**src/rtl/wb_arb_pkg.sv**
```systemverilog
// wb_arb_pkg: shared grant encoding, payload widths and helpers for the
// writeback arbiter. Build option WB_ARB_RR_EN selects round-robin arbitration.
package wb_arb_pkg;

    localparam int WB_DST_W = 5;
    localparam int WB_VAL_W = 64;
    localparam int WB_PC_W  = 64;
    localparam int WB_CNT_W = 4;    // holds STARVE_LIMIT up to 15

    localparam logic WB_GNT_IP  = 1'b0;
    localparam logic WB_GNT_LSP = 1'b1;

    typedef struct packed {
        logic [WB_DST_W-1:0] dst;
        logic [WB_VAL_W-1:0] value;
        logic [WB_PC_W-1:0]  pc;
    } wb_pld_t;

    // Saturating increment used by the starvation counter
    function automatic logic [WB_CNT_W-1:0] sat_inc(input logic [WB_CNT_W-1:0] v,
                                                    input logic [WB_CNT_W-1:0] lim);
        return (v >= lim) ? lim : v + 1'b1;
    endfunction

endpackage

```
**src/rtl/wb_arb_sel.sv**
```systemverilog
// wb_arb_sel: combinational grant/accept selection for the writeback port.
// WB_ARB_RR_EN: alternate on contention using last_grant; otherwise LSP has
// priority unless IP is flagged as starved.
module wb_arb_sel
    import wb_arb_pkg::*;
(
    input  logic ip_valid,
    input  logic ip_wb_en,
    input  logic lsp_valid,
    input  logic lsp_wb_en,
    input  logic hold,
    input  logic ip_starved,
    input  logic last_grant,
    output logic gnt_vld,
    output logic gnt,
    output logic ip_acc,
    output logic lsp_acc
);

    logic ip_req, lsp_req;
    assign ip_req  = ip_valid && ip_wb_en;
    assign lsp_req = lsp_valid && lsp_wb_en;

`ifdef WB_ARB_RR_EN
    logic unused_starved;
    assign unused_starved = ip_starved;
`else
    logic unused_last_grant;
    assign unused_last_grant = last_grant;
`endif

    // Pick one writer; non-writing transfers ride along whenever not held
    always_comb begin
        gnt_vld = 1'b0;
        gnt     = WB_GNT_IP;
        ip_acc  = 1'b0;
        lsp_acc = 1'b0;
        if (!hold) begin
            if (ip_req && lsp_req) begin
                gnt_vld = 1'b1;
`ifdef WB_ARB_RR_EN
                gnt = (last_grant == WB_GNT_IP) ? WB_GNT_LSP : WB_GNT_IP;
`else
                gnt = ip_starved ? WB_GNT_IP : WB_GNT_LSP;
`endif
            end else if (ip_req) begin
                gnt_vld = 1'b1;
                gnt     = WB_GNT_IP;
            end else if (lsp_req) begin
                gnt_vld = 1'b1;
                gnt     = WB_GNT_LSP;
            end
            ip_acc  = (ip_valid && !ip_wb_en) || (gnt_vld && gnt == WB_GNT_IP);
            lsp_acc = (lsp_valid && !lsp_wb_en) || (gnt_vld && gnt == WB_GNT_LSP);
        end
    end

endmodule

```
**src/rtl/wb_arb.sv**
```systemverilog
// wb_arb: writeback arbiter sharing the regfile write port between IP and LSP.
// Holds the starvation counter, last grant and the registered write port.
// Build option WB_ARB_RR_EN: round-robin, starvation counter compiled out.
module wb_arb
    import wb_arb_pkg::*;
#(
    parameter int STARVE_LIMIT = 3
) (
    input  logic                clk,
    input  logic                rst,
    input  logic                wb_hold,
    input  logic                ip_wb_valid,
    output logic                ip_wb_ready,
    input  logic                ip_wb_wb_en,
    input  logic [WB_DST_W-1:0] ip_wb_dst,
    input  logic [WB_VAL_W-1:0] ip_wb_result,
    input  logic [WB_PC_W-1:0]  ip_wb_pc,
    input  logic                lsp_wb_valid,
    output logic                lsp_wb_ready,
    input  logic                lsp_wb_wb_en,
    input  logic [WB_DST_W-1:0] lsp_wb_dst,
    input  logic [WB_VAL_W-1:0] lsp_wb_result,
    input  logic [WB_PC_W-1:0]  lsp_wb_pc,
    output logic                wb_rf_en,
    output logic [WB_DST_W-1:0] wb_rf_dst,
    output logic [WB_VAL_W-1:0] wb_rf_value,
    output logic [WB_PC_W-1:0]  wb_rf_pc,
    output logic                wb_sb_clr,
    output logic                wb_ip_starved
);

    if (STARVE_LIMIT < 1 || STARVE_LIMIT > 15) begin : g_bad_limit
        $error("wb_arb: STARVE_LIMIT must be in 1..15");
    end

    logic    gnt_vld, gnt, ip_acc, lsp_acc;
    logic    last_grant, ip_starved;
    wb_pld_t ip_pld, lsp_pld, win_pld, wb_q;
    logic    wb_en_q;

    assign ip_pld  = '{dst: ip_wb_dst,  value: ip_wb_result,  pc: ip_wb_pc};
    assign lsp_pld = '{dst: lsp_wb_dst, value: lsp_wb_result, pc: lsp_wb_pc};
    assign win_pld = (gnt == WB_GNT_LSP) ? lsp_pld : ip_pld;

    wb_arb_sel u_sel (
        .ip_valid   (ip_wb_valid),
        .ip_wb_en   (ip_wb_wb_en),
        .lsp_valid  (lsp_wb_valid),
        .lsp_wb_en  (lsp_wb_wb_en),
        .hold       (wb_hold),
        .ip_starved (ip_starved),
        .last_grant (last_grant),
        .gnt_vld    (gnt_vld),
        .gnt        (gnt),
        .ip_acc     (ip_acc),
        .lsp_acc    (lsp_acc)
    );

    // Nothing is acknowledged while reset is asserted
    assign ip_wb_ready  = ip_acc && !rst;
    assign lsp_wb_ready = lsp_acc && !rst;

`ifdef WB_ARB_RR_EN
    assign ip_starved = 1'b0;
`else
    localparam logic [WB_CNT_W-1:0] LIMIT_C = WB_CNT_W'(STARVE_LIMIT);
    logic [WB_CNT_W-1:0] starve_cnt;
    logic                ip_req;
    assign ip_req = ip_wb_valid && ip_wb_wb_en;

    // Count consecutive IP denials lost to LSP; frozen while held
    always_ff @(posedge clk) begin
        if (rst) begin
            starve_cnt <= '0;
        end else if (!wb_hold) begin
            if (ip_req && gnt_vld && gnt == WB_GNT_LSP)
                starve_cnt <= sat_inc(starve_cnt, LIMIT_C);
            else
                starve_cnt <= '0;
        end
    end

    assign ip_starved = (starve_cnt == LIMIT_C);
`endif

    assign wb_ip_starved = ip_starved;

    // Remember the most recent write-port winner for round-robin
    always_ff @(posedge clk) begin
        if (rst)
            last_grant <= WB_GNT_IP;
        else if (gnt_vld)
            last_grant <= gnt;
    end

    // Registered write port; x0 writes are accepted but never strobed
    always_ff @(posedge clk) begin
        if (rst) begin
            wb_en_q <= 1'b0;
            wb_q    <= '0;
        end else begin
            wb_en_q <= gnt_vld && (win_pld.dst != '0);
            if (gnt_vld)
                wb_q <= win_pld;
        end
    end

    assign wb_rf_en    = wb_en_q;
    assign wb_sb_clr   = wb_en_q;
    assign wb_rf_dst   = wb_q.dst;
    assign wb_rf_value = wb_q.value;
    assign wb_rf_pc    = wb_q.pc;

endmodule

```
**config.mk**
```make
export PLATFORM = ihp-sg13g2
export DESIGN_NAME = wb_arb
export DESIGN_NICKNAME = d
export VERILOG_FILES = /design/src/rtl/wb_arb_pkg.sv /design/src/rtl/wb_arb_sel.sv /design/src/rtl/wb_arb.sv
export SDC_FILE = /design/constraint.sdc
export NUM_CORES = 1
export LEC_CHECK = 0
export BUFFER_PORTS_ARGS = -buffer_cell sg13g2_buf_2
export CAP_MARGIN = 10
export CELL_PAD_IN_SITES_DETAIL_PLACEMENT = 0
export CELL_PAD_IN_SITES_GLOBAL_PLACEMENT = 1
export CORE_MARGIN = 24
export CORE_UTILIZATION = 39
export DETAILED_ROUTE_END_ITERATION = 10
export PLACE_DENSITY_LB_ADDON = 0.2
export RECOVER_POWER = 25
export SLEW_MARGIN = 0
export SYNTH_ARGS = -nofsm -noshare
export SYNTH_HDL_FRONTEND = slang
export SYNTH_SLANG_ARGS = --single-unit
```
**constraint.sdc**
```tcl
create_clock -name clk -period 1.68 [get_ports clk]
set_clock_uncertainty 0.1 [all_clocks]
set_input_delay 0.336 -clock clk [delete_from_list [all_inputs] [get_ports clk]]
set_output_delay 0.336 -clock clk [all_outputs]
set_load 0.005 [all_outputs]
```
# --- Word-level counts from Yosys, hierarchy flattened ---
# Cells that the tools add are included.
classes:
  n_mux: 15
  add_sub_neg: 1
  bitwise_logic: 1
  n_eq_ne: 1
  reduce_logical: 18
  n_lt_le_gt_ge: 1
ops:
  columns: ["operator", "n"]
  rows:
  - ["133-bit two-way mux", 1]
  - ["1-bit logical AND", 12]
  - ["1-bit two-way mux", 12]
  - ["4-bit two-way mux", 2]
  - ["5-bit nonzero test", 1]
  - ["4-bit by 1-bit adder with 4-bit output (second input constant)", 1]
  - ["4-bit by 2-bit equality test with 1-bit output (second input constant)", 1]
  - ["4-bit by 2-bit >= comparator with 1-bit output (second input constant)", 1]
  - ["1-bit zero test", 3]
  - ["1-bit logical OR", 2]
  - ["1-bit inverter", 1]
totals:
  inputBits: 273
  regBits: 138
  word_cells: 42
  out_inout_bits: 138

# --- Depth between registers and ports, before layout ---
# Gate-level depths: netlist (run 1).
logic_depth:
  ltp_word: 10
  mapped_depth: 7
  depth_no_buf: 4

# --- Hierarchy ---
# From an unflattened synthesis (run 1), not the netlist that was laid out.
unflattened:
  hier_cells: 767
  hier_area_um2: 15159.3
by_module_without_submodules:
  columns: ["mod", "cells_per_inst", "instances", "seq_area_each_um2", "area_per_inst_um2"]
  rows:
  - ["wb_arb", 756, 1, 6711.5, 15059.5]
  - ["wb_arb_sel", 11, 1, 0.0, 99.8]

# --- Worst setup path after synthesis (run 1) ---
# OpenSTA, ideal clock, no wires.
synth_timing:
  kind: "input -> register"
  from: "input ip_wb_valid"
  to: "register wb_q (netlist bit wb_rf_value[12])"
  arrival_ns: 1.011
  required_ns: 1.442
  stages: 7
  setup_time_ns: 0.138
  path_buffers: 3
  path_slack_ns: 0.431
  cell_sequence: "and4_2 or2_2 buf_8 buf_16 buf_16 nand2_2 a221oi_1"
synth_via:
  elab_chain_len: 6
  word_cells_on_any_way: 11
  classes_between: "9 x mux; 2 x reduce/logical"
synth_rtl:
  columns: ["item", "line_no", "text"]
  rows:
  - ["from (decl)", "wb_arb.sv:12", "input logic ip_wb_valid,"]
  - ["1-bit logical AND (*)", "wb_arb_sel.sv:21", "assign ip_req = ip_valid && ip_wb_en;"]
  - ["1-bit two-way mux / 1-bit logical AND (equally long branches)", "wb_arb_sel.sv:46, wb_arb_sel.sv:39", null]
  - ["1-bit two-way mux", "wb_arb_sel.sv:39", "if (ip_req && lsp_req) begin"]
  - ["1-bit two-way mux (2 in series)", "wb_arb_sel.sv:38", "if (!hold) begin"]
  - ["133-bit two-way mux", "wb_arb.sv:43", "assign win_pld = (gnt == WB_GNT_LSP) ? lsp_pld : ip_pld;"]
  - ["to (signal assigned)", "wb_arb.sv:104", "wb_q <= win_pld;"]
  - ["to (decl)", "wb_arb.sv:38", "wb_pld_t ip_pld, lsp_pld, win_pld, wb_q;"]
# Every way passes the cells marked *; elsewhere a longest branch is shown, timed or not. The select of a mux whose other input is x is not followed.
# A chain may end at the register's enable or synchronous reset.

# --- Worst setup path in the final report (run 1) ---
layout_timing:
  from: "register starve_cnt[0]"
  to: "output lsp_wb_ready"
layout_via:
  elab_chain_len: 8
layout_rtl:
  columns: ["item", "line_no", "text"]
  rows:
  - ["from (decl)", "wb_arb.sv:67", "logic [WB_CNT_W-1:0] starve_cnt;"]
  - ["from (signal assigned)", "wb_arb.sv:77", "starve_cnt <= sat_inc(starve_cnt, LIMIT_C);"]
  - ["4-bit by 2-bit equality test with 1-bit output", "wb_arb.sv:83", "assign ip_starved = (starve_cnt == LIMIT_C);"]
  - ["1-bit two-way mux", "wb_arb_sel.sv:44", "gnt = ip_starved ? WB_GNT_IP : WB_GNT_LSP;"]
  - ["1-bit two-way mux", "wb_arb_sel.sv:39", null]
  - ["1-bit two-way mux", "wb_arb_sel.sv:38", null]
  - ["1-bit logical AND", "wb_arb_sel.sv:54", "lsp_acc = (lsp_valid && !lsp_wb_en) || (gnt_vld && gnt == WB_GNT_LSP);"]
  - ["1-bit logical OR", "wb_arb_sel.sv:54", null]
  - ["1-bit two-way mux", "wb_arb_sel.sv:38", null]
  - ["1-bit logical AND", "wb_arb.sv:61", "assign lsp_wb_ready = lsp_acc && !rst;"]
  - ["to (decl)", "wb_arb.sv:19", "output logic lsp_wb_ready,"]
# Every way passes these cells. The select of a mux whose other input is x is not followed.

==> run metrics, run 1 <==
Min-Delay Startpoint ip_wb_result[38]; pins over their slew limit 0; number of flip-flops and latches in the synthesized netlist ~140; number of global-route vias before repair around 8.2k; unique cell type count in the Yosys netlist 27; Longest Clk Path Bufs 3; fraction of the yosys area taken by sequential cells 0.508; post-placement cell count 1,379; width of the die 231 um; DR vias 7,900; number of placement rows 47; global-route wire length before repair 61.4 mm; final hold vios 0; drt first pass iters 5; number of CTS-inserted buffers a little under 50; Peak VDD IR between 20 and 25 mV; layout cell share with drive strength beyond 1 0.335; Port Buffers a little over 400; Required @ worst endpoint approximately 1.2 ns; clock transition time at the flip-flop clock pins of the worst setup and hold paths 0.02 ns; final net count approximately 1.8k; Top FF cell, synth sg13g2_dfrbpq_1; MaxCap Viol Count 0; path category of the worst min-delay check input pin to flip-flop; Finished Cell Area 20,500 um^2; run status complete, but fails checks; antenna violations before repair 0; cell area after technology mapping approximately 13,000 um^2; number of inserted diodes 0; overflow left after global routing 0; cells after synthesis about 770; Die Footprint 53,600 um^2; crit end category output port; tap cell count 0; # fillers between 1.5k and 2k; maximum clock rate around 0.71 GHz; endpoint of the worst register-to-register path wb_rf_pc[16]$_SDFFE_PP0P_; number of cells upsized or downsized after cts 0; initial drt markers about 400; Mapped Avg Cell Area approximately 17 um^2; largest net degree at the start of global routing 17; TritonCTS clock tree done; setup slack of the worst register-to-register path 0.33 ns; setup tns final 0 ns; total number of H-tree levels 5; hold worst-path end wb_rf_value[38]$_SDFFE_PP0P_; transition at the pin with the smallest max-transition slack between 0.15 and 0.2 ns; die span in y about 230 um; Initial Utilization 0.403; final critical-path setup slack roughly 0.28 ns; Post-Place Worst Slack ~0.11 ns; DP HPWL 36.3 mm; endpoint arrival time on the critical path between 0.9 and 1 ns; yosys warns 1; RSZ-0062 raised after global routing no; post-placement cell area between 15,000 and 20,000 um^2; later-pin clock latency in the skew report roughly 0.36 ns; growth of design area from synthesis to finish 56.0%; R2R cell count 7; slew margin rel. 0.923; I/O Pins between 400 and 500; final setup violation count 0; All-Layer GR Usage 0.103; number of max-fanout violations in the final report 1; share of the core filled with cells 0.628; Metal4 Routed Length 1.05 mm; part of the cycle the worst path needs 0.836; violations in the final reports max-fanout violations; average wire length per cell after detail routing between 20 and 30 um; Metal2 wire length about 22 mm; P_leak 899 nW; Core Box Area around 33,000 um^2; worst-path maximum fanout 6; Placer Congestion between 0.6 and 0.7; Worst Setup Path Type flip-flop to output port; Crit Reg-Reg Startpoint starve_cnt[0]$_SDFFE_PP0N_; Final ANT Viol Nets 0; detailed-routed wire length on Metal3 20.8 mm; post-layout minimum cycle time around 1.4 ns; worst hold path depth 3; final cell count without fillers roughly 1.5k; number of sinks on the clock net 136; Root Buffer Master sg13g2_buf_8; remaining routing DRC violations 0; DRT Wirelength 43.5 mm; power density over cell area about 480 nW/um^2; sort of element at the start of the critical path flip-flop; post-detailed-route via-to-cell ratio approximately 5.3
worst max-delay path, stage by stage (launching register included):
cell and delay, ns:
sg13g2_dfrbpq_1 0.23, sg13g2_and4_2 0.21, sg13g2_a21oi_1 0.08, sg13g2_buf_2 0.09
cell usage after synthesis (5+ instances only):
library cell | number | area [um^2]
sg13g2_a21oi_1 | 136 | 1230
sg13g2_dfrbpq_1 | 136 | 6660
sg13g2_a221oi_1 | 133 | 1930
sg13g2_inv_1 | 133 | 724
sg13g2_nand2_1 | 76 | 552
sg13g2_nand2_2 | 60 | 653
sg13g2_buf_2 | 30 | 272
sg13g2_buf_1 | 19 | 138
sg13g2_buf_8 | 10 | 236
sg13g2_buf_4 | 9 | 131
sg13g2_buf_16 | 8 | 363
sg13g2_nor2_1 | 5 | 36.3
state kept, by name, indices dropped and copies added (netlist names):
signal / flops
starve_cnt: 2
wb_rf_dst: 5
wb_rf_en: 1
wb_rf_pc: 64
wb_rf_value: 64
routing by layer:
layer | global-route usage | part of all wire | vias to the layer above
Metal1 | - | - | 4144
Metal2 | 0.236 | 0.50 | 3596
Metal3 | 0.180 | 0.48 | 156
Metal4 | 0.00121 | 0.024 | 4
Metal5 | 0 | 0.0011 | -
cell usage in the layout (no fill, tap or decap):
cell                    n
sg13g2_nand2b_1         1
sg13g2_a22oi_1          1
sg13g2_nand4_1          1
sg13g2_and4_2           1
sg13g2_inv_1          141
sg13g2_or2_1            1
sg13g2_nor3_1           2
sg13g2_buf_16          16
sg13g2_nor4_1           1
sg13g2_and2_1           1
sg13g2_dlygate4sd3_1   61
sg13g2_nor2_2           1
sg13g2_nand2_1         76
sg13g2_buf_8           51
sg13g2_a21oi_1        136
sg13g2_nor2_1           5
sg13g2_buf_1          157
sg13g2_nand3b_1         2
sg13g2_a221oi_1       133
sg13g2_o21ai_1          1
sg13g2_nand3_1          1
sg13g2_or4_1            2
sg13g2_buf_4            4
sg13g2_tiehi          136
sg13g2_dfrbpq_1       136
sg13g2_buf_2          368
sg13g2_nand2_2         60
sg13g2_or2_2            1
cells by family (layout without fill, tap and decap cells):
family | count (synthesis) | in the layout | share of synthesized area
AO/OA/AOI/OAI | 271 | 271 | 0.243
buffers and inverters | 209 | 798 | 0.142
flip-flops | 136 | 136 | 0.508
other | 1 | 136 | 0.000553
AND/OR/NAND/NOR | 156 | 156 | 0.107
power by group:
| part | switching [mW] | internal [mW] | total, mW |
|---|---|---|---|
| Sequential | 0.0707 | 4.67 | 4.74 |
| Combinational | 0.516 | 0.543 | 1.06 |
| Clock | 1.19 | 2.83 | 4.03 |
| Total | 1.78 | 8.04 | 9.82 |
worst max-delay path by stage:
stage,startpoint,endpoint,slack (ns),cells past startpoint
finish,starve_cnt[0]$_SDFFE_PP0N_,lsp_wb_ready,0.28,3
global route,starve_cnt[0]$_SDFFE_PP0N_,lsp_wb_ready,0.21,3
CTS,starve_cnt[0]$_SDFFE_PP0N_,lsp_wb_ready,0.25,3
detailed placement,wb_hold,wb_rf_value[61]$_SDFFE_PP0P_,0.11,8
global placement,wb_hold,wb_rf_value[44]$_SDFFE_PP0P_,0.17,8
floorplan,ip_wb_valid,wb_rf_value[12]$_SDFFE_PP0P_,0.43,7
what timing repair did:
item                                   4_1_cts  5_1_grt
setup buffers                                0        0
hold buffers                                 1       60
endpoints found under the hold margin        1       60
metrics by stage:
| stage | total power [mW] | hold slack (ns) |
|---|---|---|
| CTS | 9.80 | 0.00240 |
| global route | 10.2 | 0.000189 |
| detailed placement | 5.75 | 0.194 |
| global placement | 5.73 | 0.190 |
| floorplan | 5.19 | 0.189 |
| finish | 9.82 | 0.0435 |
final cells by class:
class	instances	area, um^2	area share
Clock buffer	49	1500	0.0735
Tie cell	136	987	0.0482
Multi-Input combinational cell	427	4590	0.224
Clock inverter	8	43.5	0.00213
Sequential cell	136	6660	0.325
Timing Repair Buffer	608	5960	0.291
Inverter	133	724	0.0354
Note: power is estimated with default switching activity, not from simulation.
==> inputs of run 2 (changes only) <==
ABC_AREA = 1   (was default)
CORE_UTILIZATION = 32   (was 39)
clock period = 1.15 ns   (was 1.68 ns; I/O delays follow)
==> run metrics, run 2 <==
die span in y 248 um (+7.0%); number of CTS-inserted buffers 49 (unchanged); internal power component 12.5 mW (+55%); endpoint arrival time on the critical path 0.93 ns (-0.04 ns); cell taking the most area after synthesis sg13g2_dfrbpq_1; total number of H-tree levels 5 (unchanged); setup slack of the worst register-to-register path -0.07 ns (-0.40 ns); endpoint of the worst register-to-register path wb_rf_en$_SDFF_PP0_; R2R cell count 12 (+5); total net switching power 3.08 mW (+73%); Initial Utilization 0.325 (-0.0777); Top FF cell, synth sg13g2_dfrbpq_1; Required @ worst endpoint 0.82 ns (-0.42 ns); DRT Wirelength 53.9 mm (+24%); antenna violations before repair 0 (unchanged); TritonCTS clock tree done; fraction of the yosys area taken by sequential cells 0.522 (+0.0143); DP HPWL 37.1 mm (+2.2%); layout cell share with drive strength beyond 1 0.456 (+0.120); width of the die 248 um (+7.0%); Post-synth top cells 263 x sg13g2_a21oi_1, 141 x sg13g2_nand2_1, 136 x sg13g2_dfrbpq_1; cell family with most CP delay buffers and inverters; Port Buffers 410 (unchanged); share of the core filled with cells 0.681 (+0.0526); All-Layer GR Usage 0.110 (+0.00755); Synth area leaders sg13g2_dfrbpq_1 52%, sg13g2_a21oi_1 19%, sg13g2_o21ai_1 9.5%, sg13g2_nand2_1 8.0%, sg13g2_buf_8 5.5%; Root Buffer Master sg13g2_buf_8; number of max-fanout violations in the final report 1 (unchanged); post-detailed-route via-to-cell ratio 5.40 (+2.4%); Die Footprint 61,400 um^2 (+15%); power density over cell area 582 nW/um^2 (+21%); tap cell count 0 (unchanged); P_leak 1100 nW (+23%); path category of the worst min-delay check input pin to flip-flop; most frequent cells in the layout 397 x sg13g2_buf_2, 257 x sg13g2_dlygate4sd3_1, 222 x sg13g2_a21oi_2, 136 x sg13g2_tiehi, 135 x sg13g2_dfrbpq_1; Peak VDD IR 28.6 mV (+37%); slew margin rel. 0.922 (about the same); sequential fraction of design power 0.448 (-0.034); worst setup path startpoint starve_cnt[0]$_SDFFE_PP0N_; run status complete, but fails checks; Longest Clk Path Bufs 3 (unchanged); number of flip-flops and latches in the synthesized netlist 136 (unchanged); initial drt markers 620 (+52%); # fillers 1,808 (+1.1%); worst-path maximum fanout 2 (-4); number of sinks on the clock net 136 (unchanged); cell area after technology mapping 12,800 um^2 (-2.7%); hold worst-path end wb_rf_dst[3]$_SDFFE_PP0P_; transition at the pin with the smallest max-transition slack 0.195 ns (+0.00187 ns); list of cells traversed by the critical path nand2_2 > inv_2 > buf_8 > nor2_2 > a21oi_2 > buf_2; largest net degree at the start of global routing 17 (unchanged); final hold vios 0 (unchanged); RSZ-0062 raised after global routing yes; most used standard cell by instance count after synthesis sg13g2_a21oi_1; Placer Congestion 0.612 (-1.9%); average wire length per cell after detail routing 30.8 um (+6.1%); share of Yosys cell area claimed by the top area cell type 0.522 (+0.0143); final critical-path setup slack -0.111 ns (-0.387 ns); global-route wire length before repair 75.6 mm (+23%); final setup violation count 77 (+77); fraction of power consumed by the clock network 0.385 (-0.025); unique cell type count in the Yosys netlist 19 (-30%); Worst Setup Path Type flip-flop to output port; number of inserted diodes 0 (unchanged); I/O Pins 411 (unchanged); Final ANT Viol Nets 0 (unchanged); later-pin clock latency in the skew report 0.37 ns (about the same); part of the power in combinational logic 0.167 (+0.059); DR vias 9,451 (+20%); overflow left after global routing 0 (unchanged); Slowest-stage cell, CP sg13g2_dfrbpq_1; pins over their slew limit 0 (unchanged); Post-Place Worst Slack -0.697 ns (-0.805 ns); violations in the final reports max-fanout violations, negative setup slack; post-layout minimum cycle time 1.26 ns; MaxCap Viol Count 0 (unchanged); Buf/Inv on CP 3 (+2); worst hold path depth 5 (+2); Crit Reg-Reg Startpoint starve_cnt[0]$_SDFFE_PP0N_; clock transition time at the flip-flop clock pins of the worst setup and hold paths 0.02 ns (about the same); sort of element at the start of the critical path flip-flop; maximum clock rate 0.793 GHz; growth of design area from synthesis to finish 109%; leading cell type in the layout, fill and taps excluded sg13g2_buf_2; number of placement rows 52 (+11%); Core Box Area 39,200 um^2 (+20%); cells after synthesis 784 (+1.4%); delay of the slowest cell on the worst path 0.19 ns (-0.04 ns); part of the cycle the worst path needs 1.10; number of global-route vias before repair 9,820 (+20%); drt first pass iters 5 (unchanged); Mapped Avg Cell Area 16.3 um^2 (-4.1%); final net count 2,016 (+14%); switching part of the total 0.198 (+0.0173); remaining routing DRC violations 0 (unchanged); crit end category output port; Min-Delay Startpoint lsp_wb_dst[3]; yosys warns 1 (unchanged)
-- run 2: layout make-up --
type,instances,area [um^2],area share
Clock inverter,8,43.5,0.00163
Sequential cell,136,6660,0.249
Clock buffer,49,1500,0.0563
Timing Repair Buffer,848,11300,0.424
Tie cell,136,987,0.0369
Inverter,8,54.4,0.00204
Multi-Input combinational cell,564,6140,0.230
-- run 2: worst max path at each step --
stage / end / cells past startpoint / slack, ns
6_report: ip_wb_ready / 6 / -0.11
4_1_cts: ip_wb_ready / 6 / -0.12
3_5_place_dp: wb_rf_pc[37]$_SDFFE_PP0P_ / 10 / -0.70
5_1_grt: lsp_wb_ready / 5 / -0.18
2_1_floorplan: wb_rf_pc[42]$_SDFFE_PP0P_ / 8 / 0.12
3_3_place_gp: wb_rf_pc[49]$_SDFFE_PP0P_ / 9 / -0.16
-- run 2: through the flow --
step                      total power, mW  instance area (um^2)  instances  hold WS [ns]  setup TNS, ns
after floorplan                      7.63                 13700        919         0.186              0
after global placement               8.63                 18600       1420         0.214         -14.87
after detailed placement             8.65                 18700       1424         0.217         -51.83
after CTS                            15.3                 25300       1745     0.0000754          -1.74
after global routing                 16.1                 26700       1749       0.00465          -9.36
final                                15.5                 26700       1749        0.0328          -1.49
-- run 2: tightest hold or removal path: stages --
cell and delay [ns]:
sg13g2_buf_2 0.06, sg13g2_nand2_2 0.03, sg13g2_nand2_2 0.06, sg13g2_inv_2 0.04
sg13g2_a21oi_2 0.04
-- run 2: power by group through the flow --
| stage | clock network [mW] | logic, mW | registers [mW] |
|---|---|---|---|
| 2_1_floorplan | 0 | 0.642 | 6.99 |
| 3_3_place_gp | 0 | 1.63 | 7.00 |
| 3_5_place_dp | 0 | 1.64 | 7.01 |
| 4_1_cts | 6.04 | 2.32 | 6.96 |
| 5_1_grt | 6.29 | 2.79 | 6.98 |
| 6_report | 5.98 | 2.60 | 6.96 |
-- run 2: routing by layer --
layer	vias to the layer above	share of wire	GRT usage	routed length [um]
Metal1	4631	-	-	-
Metal2	4534	0.54	0.281	28900
Metal3	286	0.41	0.166	22300
Metal4	0	0.049	0.00690	2670
Metal5	-	0	0	0
-- run 2: what timing repair did --
action,in CTS,in global routing
pin swaps,67,87
cloned,0,0
gates resized for setup,124,205
endpoints found under the hold margin,130,0
setup endpoints to repair,88,136
setup buffers,8,7
hold buffers,257,0
-- run 2: kinds of logic (layout without fill, tap and decap cells) --
group | Yosys count | count (layout) | synth area share
AOI/OAI and AO/OA | 399 | 399 | 0.284
buffers and inverters | 83 | 913 | 0.0971
DFF | 136 | 136 | 0.522
other | 1 | 136 | 0.000568
and+or+nand+nor | 165 | 165 | 0.0968
